<file path="src/rtl/axis_pkg.sv">
// -----------------------------------------------------------------------------
// axis_pkg
// Shared definitions for the byte-wide AXI-Stream master stage and the packet
// collector that sits downstream of it.
//   AXIS_DATA_W     default beat width in bits
//   AXIS_PKT_BEATS  default packet length in beats (master stage emits packets
//                   of this length; the collector stores this many beats)
//   collect_state_t collector FSM states
// -----------------------------------------------------------------------------
package axis_pkg;

    localparam int AXIS_DATA_W    = 8;
    localparam int AXIS_PKT_BEATS = 4;

    typedef enum logic [1:0] {
        COLLECT = 2'd0,
        DISCARD = 2'd1,
        HOLD    = 2'd2
    } collect_state_t;

endpackage

</file>
<file path="src/rtl/axis_s_pkt_collector.sv">
// -----------------------------------------------------------------------------
// axis_s_pkt_collector
// AXI-Stream slave that packs each tlast-delimited packet into one parallel
// word and offers it, with beat count, byte sum and truncation flag, on a
// valid/ready packet port. The stream is backpressured while a completed
// packet waits to be taken.
//
// Ports
//   s_axis_aclk    in   clock, all logic on rising edge
//   s_axis_areset  in   synchronous active-high reset
//   s_axis_tvalid  in   beat valid
//   s_axis_tready  out  beat accept (decoded from state, low during reset)
//   s_axis_tdata   in   beat data, DATA_W bits
//   s_axis_tlast   in   last beat of packet
//   pkt_valid      out  completed packet available
//   pkt_ready      in   consumer takes the packet
//   pkt_data       out  beat i at [i*DATA_W +: DATA_W], unused lanes zero
//   pkt_len        out  beats stored, 1..MAX_BEATS
//   pkt_sum        out  unsigned sum of stored beats
//   pkt_err        out  packet was longer than MAX_BEATS and got truncated
// -----------------------------------------------------------------------------
module axis_s_pkt_collector
    import axis_pkg::*;
#(
    parameter int DATA_W    = AXIS_DATA_W,
    parameter int MAX_BEATS = AXIS_PKT_BEATS,
    parameter int LEN_W     = $clog2(MAX_BEATS + 1),
    parameter int SUM_W     = DATA_W + LEN_W
) (
    input  logic                        s_axis_aclk,
    input  logic                        s_axis_areset,
    input  logic                        s_axis_tvalid,
    output logic                        s_axis_tready,
    input  logic [DATA_W-1:0]           s_axis_tdata,
    input  logic                        s_axis_tlast,
    output logic                        pkt_valid,
    input  logic                        pkt_ready,
    output logic [MAX_BEATS*DATA_W-1:0] pkt_data,
    output logic [LEN_W-1:0]            pkt_len,
    output logic [SUM_W-1:0]            pkt_sum,
    output logic                        pkt_err
);

    localparam logic [LEN_W-1:0] LAST_IDX = LEN_W'(MAX_BEATS - 1);
    localparam logic [LEN_W-1:0] FULL_LEN = LEN_W'(MAX_BEATS);

    collect_state_t              state_q;
    collect_state_t              state_d;
    logic [MAX_BEATS*DATA_W-1:0] lanes_q;
    logic [LEN_W-1:0]            idx_q;
    logic [SUM_W-1:0]            sum_q;
    logic [LEN_W-1:0]            len_q;
    logic                        err_q;
    logic                        valid_q;
    logic                        beat_acc;

    // idx stops at the last lane so a lane write can never run off the word.
    function automatic logic [LEN_W-1:0] idx_sat_inc(input logic [LEN_W-1:0] i);
        return (i == LAST_IDX) ? i : i + 1'b1;
    endfunction

    // Zero-extended accumulate; SUM_W holds MAX_BEATS full-scale beats.
    function automatic logic [SUM_W-1:0] sum_add(input logic [SUM_W-1:0]  s,
                                                 input logic [DATA_W-1:0] d);
        return s + {{LEN_W{1'b0}}, d};
    endfunction

    assign s_axis_tready = (state_q != HOLD) && !s_axis_areset;
    assign beat_acc      = s_axis_tvalid && s_axis_tready;

    // State register
    always_ff @(posedge s_axis_aclk) begin
        if (s_axis_areset) begin
            state_q <= COLLECT;
        end else begin
            state_q <= state_d;
        end
    end

    // Next-state decode
    always_comb begin
        state_d = state_q;
        case (state_q)
            COLLECT: begin
                if (beat_acc) begin
                    if (s_axis_tlast) begin
                        state_d = HOLD;
                    end else if (idx_q == LAST_IDX) begin
                        state_d = DISCARD;
                    end
                end
            end
            DISCARD: begin
                if (beat_acc && s_axis_tlast) begin
                    state_d = HOLD;
                end
            end
            HOLD: begin
                if (pkt_ready) begin
                    state_d = COLLECT;
                end
            end
            default: state_d = COLLECT;
        endcase
    end

    // Datapath: lanes, index, sum, length, error and packet valid
    always_ff @(posedge s_axis_aclk) begin
        if (s_axis_areset) begin
            lanes_q <= '0;
            idx_q   <= '0;
            sum_q   <= '0;
            len_q   <= '0;
            err_q   <= 1'b0;
            valid_q <= 1'b0;
        end else begin
            case (state_q)
                COLLECT: begin
                    if (beat_acc) begin
                        lanes_q[idx_q*DATA_W +: DATA_W] <= s_axis_tdata;
                        sum_q <= sum_add(sum_q, s_axis_tdata);
                        idx_q <= idx_sat_inc(idx_q);
                        if (s_axis_tlast) begin
                            len_q   <= idx_q + 1'b1;
                            err_q   <= 1'b0;
                            valid_q <= 1'b1;
                        end else if (idx_q == LAST_IDX) begin
                            err_q   <= 1'b1;
                        end
                    end
                end
                DISCARD: begin
                    // Overflow beats are swallowed; stored lanes and sum stay put.
                    if (beat_acc && s_axis_tlast) begin
                        len_q   <= FULL_LEN;
                        valid_q <= 1'b1;
                    end
                end
                HOLD: begin
                    if (pkt_ready) begin
                        lanes_q <= '0;
                        idx_q   <= '0;
                        sum_q   <= '0;
                        valid_q <= 1'b0;
                    end
                end
                default: begin
                    valid_q <= 1'b0;
                end
            endcase
        end
    end

    assign pkt_valid = valid_q;
    assign pkt_data  = lanes_q;
    assign pkt_len   = len_q;
    assign pkt_sum   = sum_q;
    assign pkt_err   = err_q;

endmodule

</file>
<file path="config.mk">
export PLATFORM = asap7
export DESIGN_NAME = axis_s_pkt_collector
export DESIGN_NICKNAME = d
export VERILOG_FILES = /design/src/rtl/axis_pkg.sv /design/src/rtl/axis_s_pkt_collector.sv
export SDC_FILE = /design/constraint.sdc
export NUM_CORES = 1
export LEC_CHECK = 0
export BUFFER_PORTS_ARGS = -buffer_cell BUFx4_ASAP7_75t_R
export CAP_MARGIN = 20
export CORE_ASPECT_RATIO = 0.5
export CORE_UTILIZATION = 55
export CORNER = WC
export CTS_CLUSTER_DIAMETER = 20
export DETAILED_ROUTE_END_ITERATION = 10
export PLACE_DENSITY_LB_ADDON = 0.15
export SYNTH_ARGS = -nofsm -noshare
export SYNTH_HDL_FRONTEND = slang
export SYNTH_SLANG_ARGS = --single-unit
</file>
<file path="constraint.sdc">
# times in ps, capacitances in fF
create_clock -name s_axis_aclk -period 580 [get_ports s_axis_aclk]
set_clock_uncertainty 5 [all_clocks]
set_input_delay 29 -clock s_axis_aclk [delete_from_list [all_inputs] [get_ports s_axis_aclk]]
set_output_delay 29 -clock s_axis_aclk [all_outputs]
set_load 1 [all_outputs]
</file>
=== Word-level counts from Yosys, hierarchy flattened ===
Cells that the tools add are included.

* Add/subtract/negate cells: 3
* Mux-type cells: 28
* Shift-type cells: 2
* Reductions and logical operators: 14
* Equality and inequality tests: 10

{| class="wikitable"
|+ Operator list
! cell !! number
|-
| $mux 32 || 2
|-
| $pmux 32 s2 || 1
|-
| $neg 6->34 || 1
|-
| $shift 8x34->32 const A || 1
|-
| $shiftx 8x34->32 || 1
|-
| $bwmux 32 || 1
|-
| $mux 11 || 2
|-
| $pmux 11 s2 || 1
|-
| $mux 3 || 6
|-
| $reduce_and 4->1 || 4
|-
| $ne 2x2->1 const B || 6
|-
| $pmux 3 s2 || 2
|-
| $add 11x8->11 || 1
|-
| $mux 2 || 5
|-
| $mux 1 || 6
|-
| $pmux 2 s3 || 1
|-
| $reduce_and 3->1 || 2
|-
| $reduce_bool 2->1 || 3
|-
| $add 3x1->3 const B || 1
|-
| $eq 3x2->1 const B || 1
|-
| $logic_and 1x1->1 || 3
|-
| $ne 3x3->1 const B || 1
|-
| $pmux 1 s3 || 1
|-
| $eq 2x1->1 const B || 1
|-
| 3 further kinds || 3
|}

* Input bits: 13
* Output and inout bits: 49
* Logic and storage cells: 64
* Register bits: 53

=== Logic depth before layout (Yosys ltp) ===
Gate-level depths: netlist (run 1).

* Depth in word-level cells: 6
* Gate-level depth with buffers: 9
* Gate-level depth less buffers: 9

=== Worst setup path after synthesis (run 1) ===
Ideal clock, no wire load.

* Kind: reg2reg
* Start: register sum_q[0] (netlist: pkt_sum[0])
* End: register sum_q[4] (netlist: pkt_sum[4])
* Required time: 545.2 ps
* Data arrival time: 412.6 ps
* Clock period less this slack: 447.4 ps
* Path buffers: 0
* Stages on the path, launching flop included: 10
* Library setup time: 29.8 ps
* Setup slack: 132.6 ps
* Path through: DFFHQNx1 INVx1 AND2x2 FAx1 MAJx2 AOI21x1 AO21x1 XNOR2x2 OA211x2 AOI211x1

* Longest elaborated chain between the ends: 3

{| class="wikitable"
|+ RTL lines
! item !! line !! text
|-
| start: declaration || axis_s_pkt_collector.sv:51 || <nowiki>logic [SUM_W-1:0] sum_q;</nowiki>
|-
| start signal: assignment || axis_s_pkt_collector.sv:121 || <nowiki>sum_q <= sum_add(sum_q, s_axis_tdata);</nowiki>
|-
| $add 11x8->11 || axis_s_pkt_collector.sv:65 || <nowiki>return s + {{LEN_W{1'b0}}, d};</nowiki>
|-
| $mux 11 || axis_s_pkt_collector.sv:119 || <nowiki>if (beat_acc) begin</nowiki>
|-
| $pmux 11 s2 || axis_s_pkt_collector.sv:117 || <nowiki>case (state_q)</nowiki>
|}

No other way between the ends. The select of a mux whose other input is x is not followed.
A chain may end at the register's enable or synchronous reset.

=== Worst setup path after layout (run 1) ===
* Start: register state_q[1]
* End: register lanes_q[31] (netlist: pkt_data[31])

* Longest elaborated chain between the ends: 5

{| class="wikitable"
|+ RTL lines
! item !! line !! text
|-
| start: declaration || axis_s_pkt_collector.sv:47 || <nowiki>collect_state_t state_q;</nowiki>
|-
| start signal: assignment || axis_s_pkt_collector.sv:76 || <nowiki>state_q <= state_d;</nowiki>
|-
| $ne 2x2->1 || axis_s_pkt_collector.sv:68 || <nowiki>assign s_axis_tready = (state_q != HOLD) && !s_axis_areset;</nowiki>
|-
| $logic_and 1x1->1 || axis_s_pkt_collector.sv:68 ||
|-
| $logic_and 1x1->1 || axis_s_pkt_collector.sv:69 || <nowiki>assign beat_acc = s_axis_tvalid && s_axis_tready;</nowiki>
|-
| $ne 2x2->1 (no line) || - ||
|-
| $reduce_and 3->1 (no line) || - ||
|-
| end signal: indexed assignment || axis_s_pkt_collector.sv:120 || <nowiki>lanes_q[idx_q*DATA_W +: DATA_W] <= s_axis_tdata;</nowiki>
|-
| end: declaration || axis_s_pkt_collector.sv:49 || <nowiki>logic [MAX_BEATS*DATA_W-1:0] lanes_q;</nowiki>
|}

Parallel ways exist; a longest one is shown, timed or not.

==> flow_summary.json, run 1 <==
{
  "start_kind": "register",
  "postSynth.asyncResetShare": 0,
  "drt_pass1_iterations": 4,
  "synth_common_cells": "INVx1 (64), DFFHQNx1 (53), AND2x2 (41), OAI22x1 (35), OR3x1 (21)",
  "pwr-share-seq": 0.474,
  "gr-total-overflow": 0,
  "fp.dieH_um": 8.112,
  "netlist_top_cells_area": "DFFHQNx1 (38%), OAI22x1 (12%), AND2x2 (8.7%)",
  "clock.fmax_ghz": 1.914,
  "portBuffers": 61,
  "wl_per_cell_um": 1.942,
  "grt_start_max_net_pins": 40,
  "drv_slew": 0,
  "ys_types": 32,
  "status": "complete, no violations",
  "routed_wl_um": 837,
  "wl_m2_um": 338,
  "hold_ws_ps": 3.056,
  "io-pin-count": 62,
  "cp_top_family": "compound AO/OA/AOI/OAI gates",
  "dp_hpwl_um": 628,
  "syn_inst": 328,
  "reg2reg_slack_ps": 57,
  "p_comb_frac": 0.211,
  "grtUsagem4": 0.03968,
  "synth-seq-cells": 53,
  "cp_data_required_time_ps": 661,
  "ys_seq_area_frac": 0.3762,
  "fin_nets": 400,
  "start_util": 0.5693,
  "path_class": "reg -> reg",
  "final.min_clock_period_ps": 522.5,
  "ctsHtreeMaxLevel": 2,
  "syn_area_um2": 41.09,
  "hp-class": "in -> reg",
  "cts-resized-gates": 0,
  "pwr-share-clk": 0.315,
  "fp.coreArea_um2": 72.17,
  "hp-start": "s_axis_tlast",
  "maxSlewHeadroom": 0.3623,
  "root_buffer": "BUFx4",
  "cts_tree": "built",
  "internal_power_mw": 0.1420,
  "vias": 3004,
  "worst-path-buf-inv": 1,
  "cpMaxStageDelayCell": "DFFHQNx1",
  "crit_path_max_fanout": 13,
  "worstMarginPinSlew_ps": 204.0,
  "fp.dieW_um": 14.22,
  "m2_usage": 0.2248,
  "top_usage_layer": "M2",
  "synth_nets": 342,
  "grt_pass1_vias": 2861,
  "post-route-period-util": 0.9009,
  "powerDensity_mw_per_mm2": 3996,
  "antennaDiodeCount": 0,
  "clock_latency_ps": 90,
  "r2r-start": "state_q[1]",
  "dpl_cell_area_um2": 47.41,
  "drive_gt1_frac": 0.3902,
  "syn2layout_area_growth_pct": 19.38,
  "rsz0062_at_grt": "false",
  "hold_path_depth": 3,
  "gp_congestion": 0.5927,
  "drt_iter0_markers": 123,
  "wl_m3_um": 369,
  "numCtsBuffers": 5,
  "yosysTopAreaCell": "DFFHQNx1",
  "max-cap-violations": 0,
  "synth_top_area_share": 0.3762,
  "cts_buffer_depth": 2,
  "synth-main-ff-cell": "DFFHQNx1",
  "grt_usage": 0.09224,
  "dieArea_um2": 115.4,
  "crit_chain": "INVx4 > OR3x1 > AO21x1 > AOI21x1 > OAI22x1 > AND2x4",
  "row_count": 22,
  "ir_drop_mv": 1.846,
  "ys_warn_count": 1,
  "cp_data_arrival_time_ps": 603,
  "postRouteAntennaNets": 0,
  "finalSetupViolCount": 0,
  "route.detailed.drc": 0,
  "switching_share": 0.2717,
  "power.leakage_nw": 762.6,
  "hold_violations": 0,
  "post-route-cell-area_um2": 49.05,
  "end_kind": "register",
  "reg2reg_depth": 6,
  "p_sw_mw": 0.05327,
  "max_stage_delay_ps": 128,
  "synth.most_common_cell": "INVx1",
  "clkSinkCount": 53,
  "min_to": "pkt_len[2]",
  "avgSynthCellArea_um2": 0.1253,
  "grt_use_m3": 0.1605,
  "fin_tns_setup_ps": 0,
  "path_clk_slew_ps": 50,
  "r2r-end": "pkt_data[31]",
  "viasPerCell": 6.970,
  "grt_first_pass_wirelength_mm": 1.350,
  "dr_wl_m4_um": 96
}
[layer usage]
layer	vias to the layer above	share of wire
M4	45	0.11
M2	1581	0.40
M1	1186	-
M3	192	0.44
M5	0	0.041
M7	-	0
M6	0	0
[registers in the layout (all words and copies together) (netlist names)]
| signal | flops |
|---|---|
| pkt_sum | 11 |
| state_q | 2 |
| pkt_valid | 1 |
| idx_q | 3 |
| pkt_data | 32 |
| pkt_len | 3 |
| pkt_err | 1 |
[layout make-up]
type	count	area (um^2)
Fill cell	390	23.12
Sequential cell	53	15.45
Clock inverter	1	0.1166
Inverter	67	3.003
Tap cell	44	1.283
Clock buffer	7	1.152
Multi-Input combinational cell	192	21.37
Timing Repair Buffer	67	6.663
[power by group through the flow]
stage / Sequential [mW] / Clock [mW] / Combinational [mW]
after floorplan: 0.0960 / 0 / 0.0318
final: 0.0929 / 0.0617 / 0.0414
after detailed placement: 0.0967 / 0 / 0.0407
after global placement: 0.0966 / 0 / 0.0406
after global routing: 0.0932 / 0.0647 / 0.0433
after CTS: 0.0929 / 0.0624 / 0.0415
[through the flow]
step                        util  setup WS, ps  power [mW]  std cells
after CTS                 0.6796         62.94      0.1968        431
after global placement    0.6570         88.07      0.1372        418
after floorplan                -         132.6      0.1278        328
after global routing      0.6796         43.78      0.2012        431
after detailed placement  0.6570         73.44      0.1374        418
final                     0.6796         57.49      0.1960        431
[cell families after synthesis]
group                      count (synthesis)  synth area share
AOI/OAI and AO/OA                         80            0.2509
xor gates and xnor gates                  12           0.04720
adders and majority gates                  4           0.01455
buffers and inverters                     83            0.1036
DFF                                       53            0.3762
and+or+nand+nor                           96            0.2076
[worst register-to-register path, stage by stage, from the launching register on]
cell,delay [ps]
DFFHQNx1,128
INVx4,33
OR3x1,94
AO21x1,82
AOI21x1,95
OAI22x1,44
AND2x4,38
[worst max path at each step]
stage               start            to  slack [ps]  cells after the start
2_1_floorplan  pkt_sum[0]    pkt_sum[4]         133                      9
3_3_place_gp   state_q[1]  pkt_data[31]          88                      6
3_5_place_dp   state_q[1]  pkt_data[31]          73                      6
4_1_cts        state_q[1]  pkt_data[25]          63                      6
5_1_grt        state_q[1]  pkt_data[25]          44                      6
6_report       state_q[1]  pkt_data[31]          57                      6
[layout by cell type, fill, tap and decap left out, types with 3 or more instances in the layout]
cell / instances
XNOR2x2: 10
AOI21x1: 7
OA21x2: 8
BUFx4: 66
NAND2x1: 15
AND3x1: 10
BUFx2: 6
AND2x2: 41
OR3x1: 21
DFFHQNx1: 53
AO221x1: 3
OAI21x1: 4
AO21x1: 11
MAJx2: 3
NOR2x1: 5
OAI22x1: 35
OA211x2: 5
INVx1: 64
[what timing repair did]
| action | 4_1_cts | 5_1_grt |
|---|---|---|
| hold buffers | 5 | 0 |
| setup endpoints to repair | 0 | 0 |
| endpoints found under the hold margin | 11 | 0 |
| setup buffers | 0 | 0 |
No activity file was read; power rests on OpenSTA's default activity.
==> inputs of run 2 (changes only) <==
--- a/config.mk
+++ b/config.mk
@@ -5,13 +5,14 @@
 export SDC_FILE = /design/constraint.sdc
 export NUM_CORES = 1
 export LEC_CHECK = 0
-export BUFFER_PORTS_ARGS = -buffer_cell BUFx4_ASAP7_75t_R
 export CAP_MARGIN = 20
 export CORE_ASPECT_RATIO = 0.5
+export CORE_MARGIN = 1
 export CORE_UTILIZATION = 55
 export CORNER = WC
 export CTS_CLUSTER_DIAMETER = 20
 export DETAILED_ROUTE_END_ITERATION = 10
+export DONT_BUFFER_PORTS = 1
 export PLACE_DENSITY_LB_ADDON = 0.15
 export SYNTH_ARGS = -nofsm -noshare
 export SYNTH_HDL_FRONTEND = slang
==> run 2 against run 1 <==
First-iteration DRC count is 47% lower. Largest power group unchanged. Die area stayed put. Clock power is 25% lower. Setup slack better by 9.5 ps. Critical path depth stayed put. Via count is 2.8% lower. Register-to-register slack better by 9.5 ps. Utilization is 7.8 points lower. Power is 11% lower. Largest cell class unchanged.
==> flow_summary.json, run 2 (synthesis gave the netlist of run 1 again) <==
{
  "status": "complete, no violations",
  "routed_wl_um": 848,
  "final.min_clock_period_ps": 513.0,
  "viasPerCell": 7.607,
  "hp-class": "in -> reg",
  "cp_data_arrival_time_ps": 595,
  "hold_ws_ps": 5.886,
  "path_clk_slew_ps": 47,
  "postCtsHoldBufs": 18,
  "grt_first_pass_wirelength_mm": 1.341,
  "finalSetupViolCount": 0,
  "row_count": 22,
  "worstMarginPinSlew_ps": 212.5,
  "gr-total-overflow": 0,
  "dieArea_um2": 115.4,
  "drt_iter0_markers": 65,
  "place_inst": 358,
  "end_kind": "register",
  "dp_hpwl_um": 614.6,
  "grt_start_max_net_pins": 40,
  "gp_congestion": 0.5479,
  "seq_area_um2": 15.45,
  "layout_common_cells": "INVx1 (64), DFFHQNx1 (53), AND2x2 (41)",
  "start_util": 0.5693,
  "post-route-period-util": 0.8845,
  "syn2layout_area_growth_pct": 5.679,
  "portBuffers": 0,
  "fp.dieW_um": 14.22,
  "vias": 2921,
  "wl_per_cell_um": 2.208,
  "fp.coreArea_um2": 72.17,
  "setup.worst_path.start": "state_q[1]",
  "clock.fmax_ghz": 1.949,
  "crit_path_max_fanout": 13,
  "route.detailed.drc": 0,
  "postRouteAntennaNets": 0,
  "largest_register_ffs": 32,
  "drv_slew": 0,
  "numCtsBuffers": 5,
  "grt_pass1_vias": 2714,
  "r2r-start": "state_q[1]",
  "start_kind": "register",
  "cts_tree": "built",
  "ctsHtreeMaxLevel": 2,
  "drive_gt1_frac": 0.3059,
  "cp_data_required_time_ps": 662,
  "cts_buffer_depth": 2,
  "reg2reg_depth": 6,
  "io-pin-count": 62,
  "maxSlewHeadroom": 0.3360,
  "fin_tns_setup_ps": 0,
  "power.leakage_nw": 561.1,
  "root_buffer": "BUFx4",
  "clkSinkCount": 53,
  "powerDensity_mw_per_mm2": 4026,
  "cts-resized-gates": 0,
  "nFillCells": 401,
  "max-cap-violations": 0,
  "hold_path_depth": 4,
  "ir_drop_mv": 1.760,
  "antennaDiodeCount": 0,
  "fp.dieH_um": 8.112,
  "hold_violations": 0,
  "multi_input_area_um2": 21.37,
  "hp-start": "s_axis_tdata[6]",
  "grt_usage": 0.09235,
  "layoutNonFillerInstCount": 384,
  "drt_pass1_iterations": 3,
  "cts_setup_buffers": 0,
  "fin_nets": 353,
  "layout_commonest_cell": "INVx1",
  "path_class": "reg -> reg",
  "rsz0062_at_grt": "false",
  "clock_latency_ps": 87
}
==> run 2: cell types whose count changed in the layout (fill, tap and decap cells not counted), sizes merged <==
cell  delta
BUF     -48
INV      +1
==> run 2: layout make-up <==
| type | count | area share |
|---|---|---|
| sequential | 53 | 0.3559 |
| clock buffer | 6 | 0.01444 |
| clock inverter | 2 | 0.005037 |
| tap | 44 | 0.02955 |
| multi-input combinational | 192 | 0.4923 |
| timing repair buffer | 20 | 0.03358 |
| inverter | 67 | 0.06917 |
==> run 2: stage by stage <==
stage | worst slack (ps) | utilization | cell area [um^2] | power, mW
2_1_floorplan | 132.6 | - | 41.09 | 0.1278
3_3_place_gp | 85.16 | 0.5717 | 41.26 | 0.1295
3_5_place_dp | 75.79 | 0.5717 | 41.26 | 0.1298
4_1_cts | 70.82 | 0.6016 | 43.42 | 0.1751
5_1_grt | 50.23 | 0.6016 | 43.42 | 0.1796
6_report | 66.99 | 0.6016 | 43.42 | 0.1748
==> run 2: worst max-delay path, cell delays in order, from the launching register on <==
cell and delay, ps:
DFFHQNx1 128, INVx4 32, OR3x1 91, AO21x1 81, AOI21x1 94, OAI22x1 43
AND2x4 38
==> run 2: metal layers <==
metal	wire length, um	global-route usage	vias up
M1	-	-	1091
M2	345	0.2300	1582
M3	373	0.1610	202
M4	98	0.03968	46
M5	31	0.02392	0
M6	0	0	0
M7	0	0	-
==> run 2: worst paths after layout <==
kind                                endpoint  slack (ps)
worst max-delay path            pkt_data[31]          67
worst min-delay path             pkt_data[6]           6
worst max register to register  pkt_data[31]          67
worst min register to register  pkt_data[13]         100
==> run 2: power breakdown <==
part           total, mW  switching [mW]  internal (mW)
clock network     0.0461          0.0293         0.0168
registers         0.0929         0.00341         0.0894
logic             0.0358          0.0197         0.0157
total              0.175          0.0524          0.122
==> inputs of run 3 (changes only) <==
--- a/config.mk
+++ b/config.mk
@@ -7,7 +7,7 @@
 export LEC_CHECK = 0
 export CAP_MARGIN = 20
 export CORE_ASPECT_RATIO = 0.5
-export CORE_MARGIN = 1
+export CORE_MARGIN = 1.5
 export CORE_UTILIZATION = 55
 export CORNER = WC
 export CTS_CLUSTER_DIAMETER = 20
==> run 3 against run 2 <==
Power rose by 4.8%. First-iteration DRC count rose by 75%. Sequential power barely moved. Utilization fell by 0.085 points. Setup slack got worse by 4.3 ps. Largest power group unchanged.
==> flow_summary.json, run 3 (synthesis gave the netlist of run 1 again) <==
{
  "vias": 2894,
  "portBuffers": 0,
  "dp_hpwl_um": 651.7,
  "wl_per_cell_um": 2.301,
  "path_clk_slew_ps": 45,
  "ir_drop_mv": 1.622,
  "end_kind": "register",
  "cts_setup_buffers": 0,
  "largest_register_ffs": 32,
  "rsz0062_at_grt": "false",
  "routed_wl_um": 879,
  "min_to": "pkt_data[6]",
  "fin_nets": 352,
  "drt_iter0_markers": 114,
  "r2r-end": "pkt_data[29]",
  "clkSinkCount": 53,
  "hp-class": "in -> reg",
  "power.leakage_nw": 566.5,
  "wl_m2_um": 358,
  "hold_violations": 0,
  "hp-start": "s_axis_tdata[6]",
  "dieArea_um2": 138.7,
  "switching_share": 0.2779,
  "clock_latency_ps": 86,
  "dp_slack_ps": 73.20,
  "cpMaxStageDelayCell": "DFFHQNx1",
  "fp.coreArea_um2": 72.49,
  "fin_tns_setup_ps": 0,
  "top_layer": "M5",
  "ctsHtreeMaxLevel": 2,
  "layout_common_cells": "INVx1 (64), DFFHQNx1 (53), AND2x2 (41)",
  "nFillCells": 396,
  "route.detailed.drc": 0,
  "syn2layout_area_growth_pct": 5.998,
  "io-pin-count": 62,
  "grt_pass1_vias": 2654,
  "r2r-start": "state_q[1]",
  "wl_m3_um": 377,
  "layout_commonest_cell": "INVx1",
  "post-route-period-util": 0.8919,
  "fp.dieW_um": 15.22,
  "crit_path_max_fanout": 13,
  "antennaDiodeCount": 0,
  "hold_path_depth": 4,
  "drive_gt1_frac": 0.3018,
  "cp_data_arrival_time_ps": 598,
  "p_sw_mw": 0.05092,
  "finish.utilization": 0.6008,
  "row_count": 22,
  "start_util": 0.5668,
  "drv_slew": 0,
  "pwr-share-seq": 0.507,
  "grt_first_pass_wirelength_mm": 1.362,
  "final.min_clock_period_ps": 517.3,
  "powerDensity_mw_per_mm2": 4207,
  "gp_congestion": 0.5363,
  "root_buffer": "BUFx4",
  "grt_usage": 0.07902,
  "grt_start_max_net_pins": 40,
  "worst-path-buf-inv": 1,
  "finalSetupViolCount": 0,
  "power_mw": 0.1832,
  "drt_pass1_iterations": 4,
  "worst_slack_ps": 62.67,
  "reg2reg_depth": 6,
  "dr_wl_m4_um": 98,
  "hold_ws_ps": 7.291,
  "status": "complete, no violations",
  "viasPerCell": 7.576,
  "max-cap-violations": 0,
  "cp_data_required_time_ps": 661,
  "crit_chain": "INVx4 > OR3x1 > AO21x1 > AOI21x1 > OAI22x1 > AND2x2",
  "maxSlewHeadroom": 0.3437,
  "pwr-share-clk": 0.297,
  "cp_top_family": "compound AO/OA/AOI/OAI gates",
  "gr-total-overflow": 0,
  "max_stage_delay_ps": 127,
  "cts_buffer_depth": 2,
  "fp.dieH_um": 9.112,
  "path_class": "reg -> reg",
  "internal_power_mw": 0.1317,
  "cts_tree": "built",
  "postRouteAntennaNets": 0,
  "clock.fmax_ghz": 1.933,
  "reg2reg_slack_ps": 63,
  "start_kind": "register",
  "worstMarginPinSlew_ps": 210.0,
  "p_comb_frac": 0.195,
  "numCtsBuffers": 5
}
==> run 3: cell type report <==
cell class,count,area [um^2],area share
multi-input cells,192,21.37,0.4908
flip-flops and latches,53,15.45,0.3549
inverters,67,3.003,0.06897
repair buffers,19,1.385,0.03180
well taps,44,1.283,0.02946
clock buffers,6,0.9477,0.02176
clock inverters,1,0.1021,0.002343
==> run 3: power by group through the flow <==
stage / combinational, mW / clock (mW) / sequential, mW
2_1_floorplan: 0.0318 / 0 / 0.0960
3_3_place_gp: 0.0329 / 0 / 0.0966
3_5_place_dp: 0.0332 / 0 / 0.0967
4_1_cts: 0.0359 / 0.0551 / 0.0929
5_1_grt: 0.0375 / 0.0573 / 0.0932
6_report: 0.0358 / 0.0544 / 0.0930
==> run 3: worst max-delay path by stage <==
stage,slack (ps),cells past startpoint,startpoint,end
6_report,63,6,state_q[1],pkt_data[29]
5_1_grt,48,6,state_q[1],pkt_data[29]
4_1_cts,68,6,state_q[1],pkt_data[29]
3_5_place_dp,73,6,state_q[1],pkt_data[31]
3_3_place_gp,85,6,state_q[1],pkt_data[31]
2_1_floorplan,133,9,pkt_sum[0],pkt_sum[4]
==> run 3: routing by layer <==
metal | up-vias | GRT usage
M2 | 1558 | 0.1874
M1 | 1087 | -
M5 | 0 | 0.02461
M6 | 0 | 0
M7 | - | 0
M4 | 47 | 0.03250
M3 | 202 | 0.1417
==> run 3: worst register-to-register path, delay by kind of cell, from the launching register on <==
family | cells | stage delay, ps
AO/OA/AOI/OAI | 3 | 220
AND/OR/NAND/NOR | 2 | 133
flip-flops | 1 | 127
buffers and inverters | 1 | 33
==> run 3: repair_timing <==
action                                 in CTS  in global routing
resized for setup                           0                  0
endpoints found under the hold margin      28                  0
hold buffers                               17                  0
==> run 3: stage by stage <==
step | instances | cell area, um^2
after global routing | 382 | 43.55
after detailed placement | 358 | 41.26
final | 382 | 43.55
after floorplan | 328 | 41.09
after CTS | 382 | 43.55
after global placement | 358 | 41.26
